[src/rtl/sp_rx_align.sv]
// -----------------------------------------------------------------------------
// sp_rx_align -- serial-to-parallel receiver with comma alignment
//
// Receives the 32f serial lane one bit per clk_32f rising edge, MSB of each
// byte first. The upstream serializer sends the idle comma (COMMA, 0xBC)
// until this block raises `active`, then it sends data bytes.
//
// Operation:
//   HUNT   : look for COMMA at any bit offset. A hit fixes the byte phase.
//   SYNC   : count boundary-aligned commas. One non-comma byte on a boundary
//            sends the receiver back to HUNT.
//   LOCKED : emit every byte on its boundary. Comma bytes update data_out
//            but do not pulse valid_out.
//
// Ports:
//   clk_32f        in   bit clock, one serial bit per rising edge
//   reset_L        in   asynchronous active-low reset
//   in_serial      in   serial data, MSB first
//   data_out       out  [7:0] last byte captured on a boundary while LOCKED
//   valid_out      out  one-cycle pulse, data_out holds a new non-comma byte
//   active         out  high while LOCKED
//   comma_cnt_out  out  [3:0] current aligned-comma count (debug)
//
// Parameters:
//   COMMA          idle / alignment byte (default 8'hBC)
//   LOCK_COUNT     aligned commas needed to lock, legal 1..15 (default 4)
//
// Optional build macro:
//   SP_RX_LOSS_OF_LOCK_EN
//     When defined, two misaligned commas seen while LOCKED with no
//     boundary-aligned comma between them drop the lock and restart HUNT.
//     When undefined, LOCKED is left only through reset_L.
// -----------------------------------------------------------------------------
module sp_rx_align #(
  parameter logic [7:0]  COMMA      = 8'hBC,
  parameter int unsigned LOCK_COUNT = 4
) (
  input  logic       clk_32f,
  input  logic       reset_L,
  input  logic       in_serial,
  output logic [7:0] data_out,
  output logic       valid_out,
  output logic       active,
  output logic [3:0] comma_cnt_out
);

  // Lock threshold at the width of the comma counter.
  localparam logic [3:0] LOCK_CNT = 4'(LOCK_COUNT);

  typedef enum logic [1:0] {
    ST_HUNT   = 2'd0,
    ST_SYNC   = 2'd1,
    ST_LOCKED = 2'd2
  } state_t;

  state_t      r_state;
  logic [7:0]  r_sr;
  logic [2:0]  r_bit_cnt;
  logic [3:0]  r_comma_cnt;

  logic [7:0]  w_nxt;
  logic        w_is_comma;
  logic        w_boundary;
  logic [3:0]  w_cnt_inc;

  // The byte under test includes the bit arriving on this edge, so a comma
  // is detected on the same edge that samples its last bit.
  assign w_nxt      = {r_sr[6:0], in_serial};
  assign w_is_comma = (w_nxt == COMMA);
  assign w_boundary = (r_bit_cnt == 3'd7);
  // Only used in SYNC, where r_comma_cnt < LOCK_CNT <= 15, so no overflow.
  assign w_cnt_inc  = r_comma_cnt + 4'd1;

  assign comma_cnt_out = r_comma_cnt;

`ifdef SP_RX_LOSS_OF_LOCK_EN
  // Set by a misaligned comma while LOCKED; cleared by an aligned comma.
  logic r_misalign;
`endif

  // NOTE: all state is updated with non-blocking assignments so every
  // register samples the pre-edge values of the others; the reset branch is
  // in the sensitivity list so reset_L acts without waiting for a clock.
  always_ff @(posedge clk_32f or negedge reset_L) begin
    if (!reset_L) begin
      r_state     <= ST_HUNT;
      r_sr        <= 8'h00;
      r_bit_cnt   <= 3'd0;
      r_comma_cnt <= 4'd0;
      data_out    <= 8'h00;
      valid_out   <= 1'b0;
      active      <= 1'b0;
`ifdef SP_RX_LOSS_OF_LOCK_EN
      r_misalign  <= 1'b0;
`endif
    end else begin
      r_sr      <= w_nxt;
      valid_out <= 1'b0;

      case (r_state)
        // ---------------------------------------------------------------
        // Bit phase is unknown: accept a comma at any offset. The comma
        // hit closes a byte, so the next byte starts counting from 0.
        // ---------------------------------------------------------------
        ST_HUNT: begin
          r_bit_cnt <= 3'd0;
          if (w_is_comma) begin
            r_comma_cnt <= 4'd1;
            if (LOCK_CNT == 4'd1) begin
              r_state <= ST_LOCKED;
              active  <= 1'b1;
            end else begin
              r_state <= ST_SYNC;
            end
          end
        end

        // ---------------------------------------------------------------
        // Phase is fixed; only boundary bytes are examined. Any
        // non-comma boundary byte means the first hit was a false match.
        // ---------------------------------------------------------------
        ST_SYNC: begin
          r_bit_cnt <= r_bit_cnt + 3'd1;
          if (w_boundary) begin
            if (w_is_comma) begin
              r_comma_cnt <= w_cnt_inc;
              if (w_cnt_inc == LOCK_CNT) begin
                r_state <= ST_LOCKED;
                active  <= 1'b1;
              end
            end else begin
              r_comma_cnt <= 4'd0;
              r_state     <= ST_HUNT;
            end
          end
        end

        // ---------------------------------------------------------------
        // Deliver bytes. Commas are idle fill: they refresh data_out but
        // do not pulse valid_out. The comma count stays saturated.
        // ---------------------------------------------------------------
        ST_LOCKED: begin
          r_bit_cnt <= r_bit_cnt + 3'd1;
          if (w_boundary) begin
            data_out  <= w_nxt;
            valid_out <= !w_is_comma;
`ifdef SP_RX_LOSS_OF_LOCK_EN
            if (w_is_comma) begin
              r_misalign <= 1'b0;
            end
          end else if (w_is_comma) begin
            // Second misaligned comma without an aligned one in between:
            // the upstream phase has moved, so restart alignment.
            if (r_misalign) begin
              r_misalign  <= 1'b0;
              r_comma_cnt <= 4'd0;
              r_bit_cnt   <= 3'd0;
              active      <= 1'b0;
              r_state     <= ST_HUNT;
            end else begin
              r_misalign <= 1'b1;
            end
`endif
          end
        end

        default: begin
          r_state     <= ST_HUNT;
          r_bit_cnt   <= 3'd0;
          r_comma_cnt <= 4'd0;
          active      <= 1'b0;
        end
      endcase
    end
  end

endmodule

[config.mk]
export PLATFORM = asap7
export DESIGN_NAME = sp_rx_align
export DESIGN_NICKNAME = d
export VERILOG_FILES = /design/src/rtl/sp_rx_align.sv
export SDC_FILE = /design/constraint.sdc
export NUM_CORES = 1
export LEC_CHECK = 0
export BUFFER_PORTS_ARGS = -buffer_cell BUFx2_ASAP7_75t_R
export CAP_MARGIN = 5
export CORE_UTILIZATION = 61
export CORNER = BC
export DETAILED_ROUTE_END_ITERATION = 6
export PLACE_DENSITY = 0.86
export SYNTH_ARGS = -nofsm -noshare
export SYNTH_HDL_FRONTEND = slang
export SYNTH_SLANG_ARGS = --single-unit
[constraint.sdc]
# times in ps, capacitances in fF
create_clock -name clk_32f -period 502 [get_ports clk_32f]
set_input_delay 25.1 -clock clk_32f [delete_from_list [all_inputs] [get_ports clk_32f]]
set_output_delay 25.1 -clock clk_32f [all_outputs]
set_load 2 [all_outputs]
---- Word-level counts from Yosys, hierarchy flattened ----
Index checks and enable logic that the tools add are counted.
cells by class
  reductions and logical operators ........ 8
  $mul .................................... 0
  multiplexer cells ....................... 16
  divide/modulo/power cells ............... 0
  equal/unequal tests ..................... 10
  bitwise operators ....................... 2
  add/subtract/negate cells ............... 2
  shifts and indexed selects .............. 0
  order comparisons ....................... 0
operators by type and width
  operator                                                                number
  4-bit two-way mux                                                       3
  4-bit one-hot mux with 3 select lines                                   1
  8-bit equality test (second input constant)                             1
  2-bit two-way mux                                                       4
  2-bit != test (second input constant)                                   4
  4-bit AND reduction                                                     2
  2-bit one-hot mux with 3 select lines                                   1
  1-bit two-way mux                                                       5
  4-bit by 1-bit adder with 4-bit output (second input constant)          1
  4-bit by 3-bit equality test with 1-bit output (second input constant)  1
  2-bit OR reduction                                                      2
  3-bit by 1-bit adder with 3-bit output (second input constant)          1
  3-bit equality test (second input constant)                             1
  3-bit two-way mux                                                       1
  3-bit != test (second input constant)                                   1
  3-bit AND reduction                                                     1
  2-bit by 1-bit equality test with 1-bit output (second input constant)  1
  2-bit equality test (second input constant)                             1
  2-bit zero test                                                         1
  1-bit inverter                                                          2
  1-bit one-hot mux with 2 select lines                                   1
  2-bit AND reduction                                                     1
  1-bit zero test                                                         1
word-level totals
  output and inout port bits .............. 14
  bits of input ports ..................... 3
  memories kept ........................... 0
  ROM bits ................................ 0
  register bits after elaboration ......... 26
  bits in writable memories ............... 0
  latch bits .............................. 0

---- Depth between registers and ports, before layout ----
Gate-level depths: netlist (run 1).
  depth after elaboration ................. 6
  mapped depth ............................ 6
  gate-level depth less buffers ........... 5

---- Least setup slack after synthesis (run 1) ----
No wires, ideal clock.
  path kind ............................... register -> register
  from .................................... register r_bit_cnt[0]
  to ...................................... register data_out[4]
  arrival time ............................ 159.9 ps
  stages on the path, launching flop included .. 7
  path buffers ............................ 2
  library setup time ...................... 14.7 ps
  path slack .............................. 327.4 ps
  required time ........................... 487.3 ps
  path through ............................ DFFASRHQNx1 NOR3x1 AND3x1 BUFx2 BUFx2 NAND2x1 OA21x2
on the way
  longest elaborated chain between the ends .. 2
ends and longest elaborated chain
  element                               RTL line  RTL
  start: declaration                    58        logic [2:0] r_bit_cnt;
  start signal: assignment              123       r_bit_cnt <= r_bit_cnt + 3'd1;
  start signal: assignment              143       r_bit_cnt <= r_bit_cnt + 3'd1;
  3-bit equality test                   70        assign w_boundary = (r_bit_cnt == 3'd7);
  2-bit AND reduction (no source line)  --
  end signal: assignment                145       data_out <= w_nxt;
  end: declaration                      41        output logic [7:0] data_out,
No other way between the ends.
A chain may end at the register's enable or synchronous reset.

---- Worst setup path after layout (run 1) ----
  from .................................... register r_state[1]
  to ...................................... register data_out[0]
on the way
  longest elaborated chain between the ends .. 2
ends and longest elaborated chain
  element                               RTL line  RTL
  start: declaration                    56        state_t r_state;
  start signal: assignment              86        r_state <= ST_HUNT;
  start signal: assignment              110       r_state <= ST_LOCKED;
  start signal: assignment              113       r_state <= ST_SYNC;
  2-bit equality test                   100       case (r_state)
  2-bit AND reduction (no source line)  --
No other way between the ends.

==> results of run 1 <==
## registers in the layout (all words and copies together) (netlist names)
| signal | cells |
|---|---|
| data_out | 8 |
| r_bit_cnt | 3 |
| r_sr | 7 |
| valid_out | 1 |
| active | 1 |
| comma_cnt_out | 4 |
| r_state | 2 |
## logic make-up after synthesis
kind of cell / after synthesis / synth area share
other: 1 / 0.002490
AND/OR/NAND/NOR: 35 / 0.2066
AO/OA/AOI/OAI: 22 / 0.1369
XOR/XNOR: 1 / 0.009129
buffers and inverters: 28 / 0.08382
flip-flops: 26 / 0.5610
## power by group through the flow
stage / Clock [mW] / Combinational, mW / Sequential [mW]
CTS: 0.0339 / 0.00961 / 0.0628
floorplan: 0 / 0.00555 / 0.0644
global placement: 0 / 0.00904 / 0.0645
global route: 0.0354 / 0.0103 / 0.0630
finish: 0.0333 / 0.00967 / 0.0628
detailed placement: 0 / 0.00908 / 0.0646
## how the worst min path moves through the flow
stage               startpoint                            to  cells after the start
finish                 reset_L       data_out[2]$_DFFE_PN0P_                      2
global route           reset_L       data_out[2]$_DFFE_PN0P_                      2
CTS                    reset_L  comma_cnt_out[3]$_DFFE_PN0P_                      2
detailed placement   in_serial             r_sr[0]$_DFF_PN0_                      1
global placement     in_serial             r_sr[0]$_DFF_PN0_                      1
floorplan              reset_L            active$_DFFE_PN0P_                      0
## per-stage QoR
stage	util	cells	total power, mW	setup slack [ps]
after floorplan	-	138	0.06993	327.4
after global placement	0.7578	188	0.07356	319.2
after detailed placement	0.7578	188	0.07366	314.0
after CTS	0.7766	195	0.1063	306.3
after global routing	0.7766	195	0.1087	298.6
final	0.7766	195	0.1057	303.8
## placed cells by master (no fill, tap or decap), types with 3 or more instances in the layout
cell type | netlist | layout
INVx1 | 22 | 22
NAND2x1 | 8 | 8
BUFx2 | 3 | 22
DFFASRHQNx1 | 26 | 26
OA21x2 | 7 | 7
OAI21x1 | 3 | 3
AND3x1 | 3 | 3
NOR2x1 | 3 | 3
AND2x2 | 5 | 5
TIEHIx1 | 1 | 26
AO21x1 | 7 | 7
## critical path: stages (launching register included)
cell,delay [ps]
DFFASRHQNx1,60
INVx1,25
AND3x1,59
AND2x2,27
AO21x1,11
## cell type report
class / count / area share
Clock buffer: 3 / 0.01037
Tie cell: 26 / 0.05394
Timing Repair Buffer: 19 / 0.06570
Sequential cell: 26 / 0.4675
Clock inverter: 1 / 0.003458
Inverter: 24 / 0.05256
Tap cell: 38 / 0.05256
Multi-Input combinational cell: 58 / 0.2939
## routing by layer
layer	up-vias	wire length (um)
M1	430	-
M2	616	97
M3	62	144
M4	12	24
M5	0	11
M6	0	0
M7	-	0
## timing repair
action / CTS / global route
hold endpoints to repair: 27 / 0
hold buffers: 3 / 0
setup buffers: 0 / 0
==> impl_metrics.ini, run 1 <==
[synth]
synth.top_cell.area_share = 0.5610
synthMostInstantiatedCell = DFFASRHQNx1
ys_warn_count = 1
synth-main-ff-cell = DFFASRHQNx1
synth_common_cells = DFFASRHQNx1, INVx1, NAND2x1
async_flop_share = 1.000
synth_area_um2 = 17.57
syn_inst = 113
yosysSeqAreaShare = 0.5610
synth_area_per_cell_um2 = 0.1555
ys_ff_latch = 26
synth_area_leaders = DFFASRHQNx1, INVx1, OA21x2
yosysTopAreaCell = DFFASRHQNx1
ys_types = 29

[power]
swShare = 0.2996
pwr-share-seq = 0.594
p_int_mw = 0.07404
p_leak_nw = 9.777
pwr-share-clk = 0.315
powerDensity_nw_per_um2 = 5015
ir_drop_mv = 2.669
p_sw_mw = 0.03167
combPwrFrac = 0.091

[timing]
report.final.slew_viol_count = 0
fmax_mhz = 5045
rsz0062_at_grt = false
setup-violations-final = 0
hold_violations = 0
slew_headroom = 0.7019
finalCriticalPeriod_ps = 198.2
tightest_slew_ps = 95.38
fin_crit_sh = 0.3949
whs_ps = 5.221
skew_ps = 4.151
finalSetupTns_ps = 0

[worst_setup_path]
worstPathMaxFanout = 15
critPathKind = register to register
startpoint = r_state[1]$_DFFE_PN0P_
crit_path_end_kind = register
cp-endpoint = data_out[0]$_DFFE_PN0P_
start_kind = register
reg2reg_depth = 4
required_ps = 527
crit_arrival_ps = 223
ff2ff_setup_slack_ps = 304
worstReg2RegStart = r_state[1]$_DFFE_PN0P_
reg2reg_to = data_out[0]$_DFFE_PN0P_

[placement]
dp_hpwl_um = 208.4
numPortBuffers = 16
placed_area_um2 = 20.57
gp_congestion = 0.4832

[clock_network]
clk_pin_slew_worst_paths_ps = 33
root_buffer = BUFx2
ctsResizeCount = 0
cts_buffers = 3
clock_path_buffers = 2
clock_latency_ps = 38
cts_tree = built
clock-sinks = 26
cts_max_level = 1

[layout]
synthToLayoutAreaGrowth_pct = 20.00
postLayoutCellArea_um2 = 21.08
multi_input_area_um2 = 6.197
fillers = 129
nets = 161
seq_area_um2 = 9.856
drive_above_1_share = 0.2930
antenna_cells = 0

[routing]
postRouteWirelength_um = 277
drc_errors = 0
ant_nets = 0
avgRoutedWirePerCell_um = 1.421
num_vias = 1120
vias_per_cell = 5.744
drtIter0Drc = 65
drt-pass1-iter-count = 3

[floorplan]
dieWidth_um = 7.366
die-height_um = 7.366
io_pins = 17
core_area_um2 = 27.15
die-area_um2 = 54.26
start_util = 0.6472
num_rows = 19

[global_route]
use_m4 = 0.01691
use_m2 = 0.1544
grt_use_m3 = 0.1466
grt_overflow = 0
grt.total_usage = 0.07085
grt_start_max_net_pins = 27
grt_pass1_wl_um = 478
grt_pass1_vias = 1111
gr-max-usage-layer = M2

[status]
status = completed

[worst_hold_path]
holdCritPathClass = input port to asynchronous set/reset pin

[run]
maxCapViolCount = 0
Note: power is estimated with default switching activity, not from simulation.
==> run 2, diff against run 1 <==
--- a/config.mk
+++ b/config.mk
@@ -7,10 +7,10 @@
 export LEC_CHECK = 0
 export BUFFER_PORTS_ARGS = -buffer_cell BUFx2_ASAP7_75t_R
 export CAP_MARGIN = 5
-export CORE_UTILIZATION = 61
+export CORE_UTILIZATION = 57
 export CORNER = BC
 export DETAILED_ROUTE_END_ITERATION = 6
-export PLACE_DENSITY = 0.86
+export PLACE_DENSITY = 0.81
 export SYNTH_ARGS = -nofsm -noshare
 export SYNTH_HDL_FRONTEND = slang
 export SYNTH_SLANG_ARGS = --single-unit
==> constraint.sdc (replaced) <==
# times in ps, capacitances in fF
create_clock -name clk_32f -period 184 [get_ports clk_32f]
set_input_delay 9.2 -clock clk_32f [delete_from_list [all_inputs] [get_ports clk_32f]]
set_output_delay 9.2 -clock clk_32f [all_outputs]
set_load 2 [all_outputs]
==> impl_metrics.ini, run 2 (same netlist as run 1, synthesis figures left out) <==
[clock_network]
root_buffer = BUFx2
ctsResizeCount = 0
cts_buffers = 3
clock_latency_ps = 37
hold_buffers = 5
clk_pin_slew_worst_paths_ps = 30
cts_setup_buffers = 0
clock_path_buffers = 2
cts_max_level = 1
cts_tree = built
clock-sinks = 26

[layout]
drive_above_1_share = 0.3313
antenna_cells = 0
largest_register_ffs = 8
regMostFlops = data_out
layout_common_cells = DFFASRHQNx1, TIEHIx1, BUFx2
nets = 170
synthToLayoutAreaGrowth_pct = 25.56
postLayoutCellArea_um2 = 22.06

[routing]
drtIter0Drc = 58
num_vias = 1183
drt-pass1-iter-count = 2
highest_layer = M5
wl_m3_um = 148
vias_per_cell = 5.743
postRouteWirelength_um = 279
avgRoutedWirePerCell_um = 1.354
m4_length_um = 23
drc_errors = 0
ant_nets = 0
wl_m2_um = 96

[placement]
dp_hpwl_um = 208.3
placed_area_um2 = 21.30
numPortBuffers = 16
gp_congestion = 0.5124
pre_cts_ws_ps = 12.03

[floorplan]
die-area_um2 = 57.02
die-height_um = 7.551
num_rows = 20
io_pins = 17
start_util = 0.5907
core_area_um2 = 29.74
dieWidth_um = 7.551

[worst_setup_path]
path_cells = INVx4 > OR4x2 > OR5x1 > AO21x1 > OAI21x1
slowest_stage = DFFASRHQNx1
required_ps = 210
crit_path_end_kind = register
startpoint = r_sr[0]$_DFF_PN0_
crit_arrival_ps = 201
start_kind = register
ff2ff_setup_slack_ps = 9
critPathKind = register to register
worstReg2RegStart = r_sr[0]$_DFF_PN0_
worstPathMaxFanout = 3
critPathMaxStageDelay_ps = 56

[global_route]
grt_pass1_vias = 1098
grt_start_max_net_pins = 27
grt_overflow = 0
grt.total_usage = 0.06318
grt_pass1_wl_um = 474

[timing]
fin_crit_sh = 0.9500
setup-violations-final = 0
fmax_mhz = 5721
whs_ps = 2.470
skew_ps = 2.992
finalSetupTns_ps = 0
hold_violations = 0
rsz0062_at_grt = false
finalCriticalPeriod_ps = 174.8
report.final.slew_viol_count = 0
tightest_slew_ps = 86.95
slew_headroom = 0.7283
setup_slack_ps = 9.203

[run]
maxCapViolCount = 0

[power]
ir_drop_mv = 8.139
p_leak_nw = 10.91
powerDensity_nw_per_um2 = 13900

[status]
status = completed

[worst_hold_path]
holdCritPathClass = input port to asynchronous set/reset pin
-- run 2: cell count changes in the layout (fill, tap and decap cells not counted) --
cell | previous run | this run
BUFx2 | 22 | 24
INVx3 | 1 | 0
BUFx8 | 0 | 1
BUFx6f | 0 | 1
BUFx3 | 0 | 6
-- run 2: final timing paths --
| kind | end | cells past startpoint |
|---|---|---|
| worst max-delay path | comma_cnt_out[3]$_DFFE_PN0P_ | 5 |
| worst min-delay path | data_out[2]$_DFFE_PN0P_ | 3 |
| worst max register to register | comma_cnt_out[3]$_DFFE_PN0P_ | 5 |
| worst min register to register | r_sr[3]$_DFF_PN0_ | 1 |
| max in group asynchronous | r_sr[5]$_DFF_PN0_ | 3 |
| min in group clk_32f | r_sr[0]$_DFF_PN0_ | 4 |
-- run 2: layout make-up --
cell class | instances | area [um2]
Sequential cell | 26 | 9.856
Inverter | 24 | 1.108
Tap cell | 40 | 1.166
Tie cell | 26 | 1.137
Clock buffer | 4 | 0.3937
Fill cell | 142 | 7.684
Multi-Input combinational cell | 58 | 6.197
Timing Repair Buffer | 28 | 2.202
-- run 2: metrics by stage --
step / total power, mW / util / std cells
after global routing: 0.3165 / 0.7417 / 206
after global placement: 0.2007 / 0.7162 / 197
final: 0.3067 / 0.7417 / 206
after CTS: 0.3083 / 0.7417 / 206
after detailed placement: 0.2010 / 0.7162 / 197
after floorplan: 0.1908 / - / 138
-- run 2: layer usage --
layer	vias up	global-route usage
M7	-	0
M6	0	0
M5	0	0.02937
M4	11	0.01797
M3	67	0.1314
M2	657	0.1308
M1	448	-
-- run 2: power breakdown --
group,switching [mW],internal (mW)
Clock,0.0613,0.0468
Sequential,0.00433,0.167
Combinational,0.0172,0.00997
-- run 2: critical path: cells and delay by family (launching register included) --
family                 cells  cell delay (ps)
buffers and inverters      1                7
AOI/OAI and AO/OA          2               26
and+or+nand+nor            2               75
DFF                        1               56
==> run 3, diff against run 2 <==
--- a/config.mk
+++ b/config.mk
@@ -10,7 +10,7 @@
 export CORE_UTILIZATION = 57
 export CORNER = BC
 export DETAILED_ROUTE_END_ITERATION = 6
-export PLACE_DENSITY = 0.81
+export PLACE_DENSITY = 0.8
 export SYNTH_ARGS = -nofsm -noshare
 export SYNTH_HDL_FRONTEND = slang
 export SYNTH_SLANG_ARGS = --single-unit
==> impl_metrics.ini, run 3 (same netlist as run 1, synthesis figures left out) <==
[status]
status = complete, but fails checks
violations = negative hold slack

[run]
maxCapViolCount = 0

[clock_network]
clock_latency_ps = 38
cts_buffers = 3
cts_setup_buffers = 0
cts_tree = built
clk_pin_slew_worst_paths_ps = 33
root_buffer = BUFx2
cts_max_level = 1
clock-sinks = 26
clock_path_buffers = 2

[timing]
setup-violations-final = 0
tightest_slew_ps = 83.30
setup_slack_ps = 5.225
slew_headroom = 0.7397
fin_crit_sh = 0.9716
finalSetupTns_ps = 0
fmax_mhz = 5594
skew_ps = 3.927
whs_ps = -0.4777
hold_violations = 1
finalCriticalPeriod_ps = 178.8
report.final.slew_viol_count = 0
rsz0062_at_grt = false

[power]
ir_drop_mv = 7.247
p_leak_nw = 10.80
powerDensity_nw_per_um2 = 13190

[worst_setup_path]
slowest_stage = DFFASRHQNx1
required_ps = 208
critPathKind = register to register
critPathMaxStageDelay_ps = 56
path_delay_family = simple AND/OR/NAND/NOR gates
worstPathMaxFanout = 3
crit_arrival_ps = 203
path_cells = INVx4 > OR4x2 > OR5x1 > AO21x1 > OAI21x1
critPathBufInv = 1
start_kind = register
crit_path_end_kind = register

[routing]
ant_nets = 0
drtIter0Drc = 13
drc_errors = 0
vias_per_cell = 5.743
drt-pass1-iter-count = 2
avgRoutedWirePerCell_um = 1.369
num_vias = 1183
postRouteWirelength_um = 282

[floorplan]
core_area_um2 = 29.74
die-height_um = 7.551
start_util = 0.5907
die-area_um2 = 57.02
num_rows = 20
dieWidth_um = 7.551
io_pins = 17

[worst_hold_path]
holdCritPathClass = input port to asynchronous set/reset pin

[layout]
antenna_cells = 0
regMostFlops = data_out
largest_register_ffs = 8
postLayoutCellArea_um2 = 21.96
nets = 170
final_util = 0.7382
synthToLayoutAreaGrowth_pct = 24.98
layout_common_cells = DFFASRHQNx1, TIEHIx1, BUFx2
drive_above_1_share = 0.3313
finalNonFillerCells = 206

[global_route]
grt_pass1_wl_um = 478
grt_overflow = 0
grt_pass1_vias = 1087
grt_start_max_net_pins = 27
grt.total_usage = 0.06355

[placement]
dp_hpwl_um = 212.7
numPortBuffers = 16
pre_cts_ws_ps = 12.81
dp.cells = 197
placed_area_um2 = 21.30
gp_congestion = 0.4762
-- run 3: path summary, 6_finish.rpt --
check | start | endpoint | slack, ps | cells after the start
hold reg to reg | r_sr[1]$_DFF_PN0_ | r_sr[2]$_DFF_PN0_ | 37 | 1
min in group clk_32f | in_serial | r_sr[0]$_DFF_PN0_ | 6 | 4
setup reg to reg | r_sr[0]$_DFF_PN0_ | comma_cnt_out[3]$_DFFE_PN0P_ | 5 | 5
max in group asynchronous | reset_L | comma_cnt_out[0]$_DFFE_PN0P_ | 163 | 3
setup / recovery | r_sr[0]$_DFF_PN0_ | comma_cnt_out[3]$_DFFE_PN0P_ | 5 | 5
hold / removal | reset_L | data_out[7]$_DFFE_PN0P_ | -0.5 | 3
-- run 3: worst reg2reg max path: stages (launching register included) --
cell	delay (ps)
DFFASRHQNx1	56
INVx4	7
OR4x2	37
OR5x1	39
AO21x1	20
OAI21x1	6
-- run 3: power breakdown --
part	switching, mW	total [mW]	internal [mW]
clock network	0.0653	0.0910	0.0257
logic	0.0174	0.0273	0.00996
registers	0.00415	0.171	0.167
-- run 3: final cells by class --
type / instances / area, um2
multi-input combinational: 58 / 6.197
tie: 26 / 1.137
inverter: 24 / 1.108
tap: 40 / 1.166
clock inverter: 1 / 0.07290
timing repair buffer: 28 / 2.202
sequential: 26 / 9.856
clock buffer: 3 / 0.2187
fill: 145 / 7.786
-- run 3: per-layer routing --
layer	share of wire	GRT usage	routed length [um]	vias up
M7	0	0	0	-
M3	0.53	0.1368	149	79
M5	0.032	0.02129	9	0
M1	-	-	-	448
M6	0	0	0	0
M4	0.092	0.01797	26	16
M2	0.34	0.1335	96	640
-- run 3: what timing repair did --
| action | 4_1_cts | 5_1_grt |
|---|---|---|
| hold buffers | 5 | 0 |
| gates resized for setup | 0 | 0 |
| endpoints found under the hold margin | 28 | 0 |
-- run 3: stage by stage --
stage	power [mW]	hold WS [ps]
floorplan	0.1908	-7.704
global placement	0.2007	12.84
detailed placement	0.2009	12.77
CTS	0.2912	2.318
global route	0.2996	1.641
finish	0.2895	-0.4777
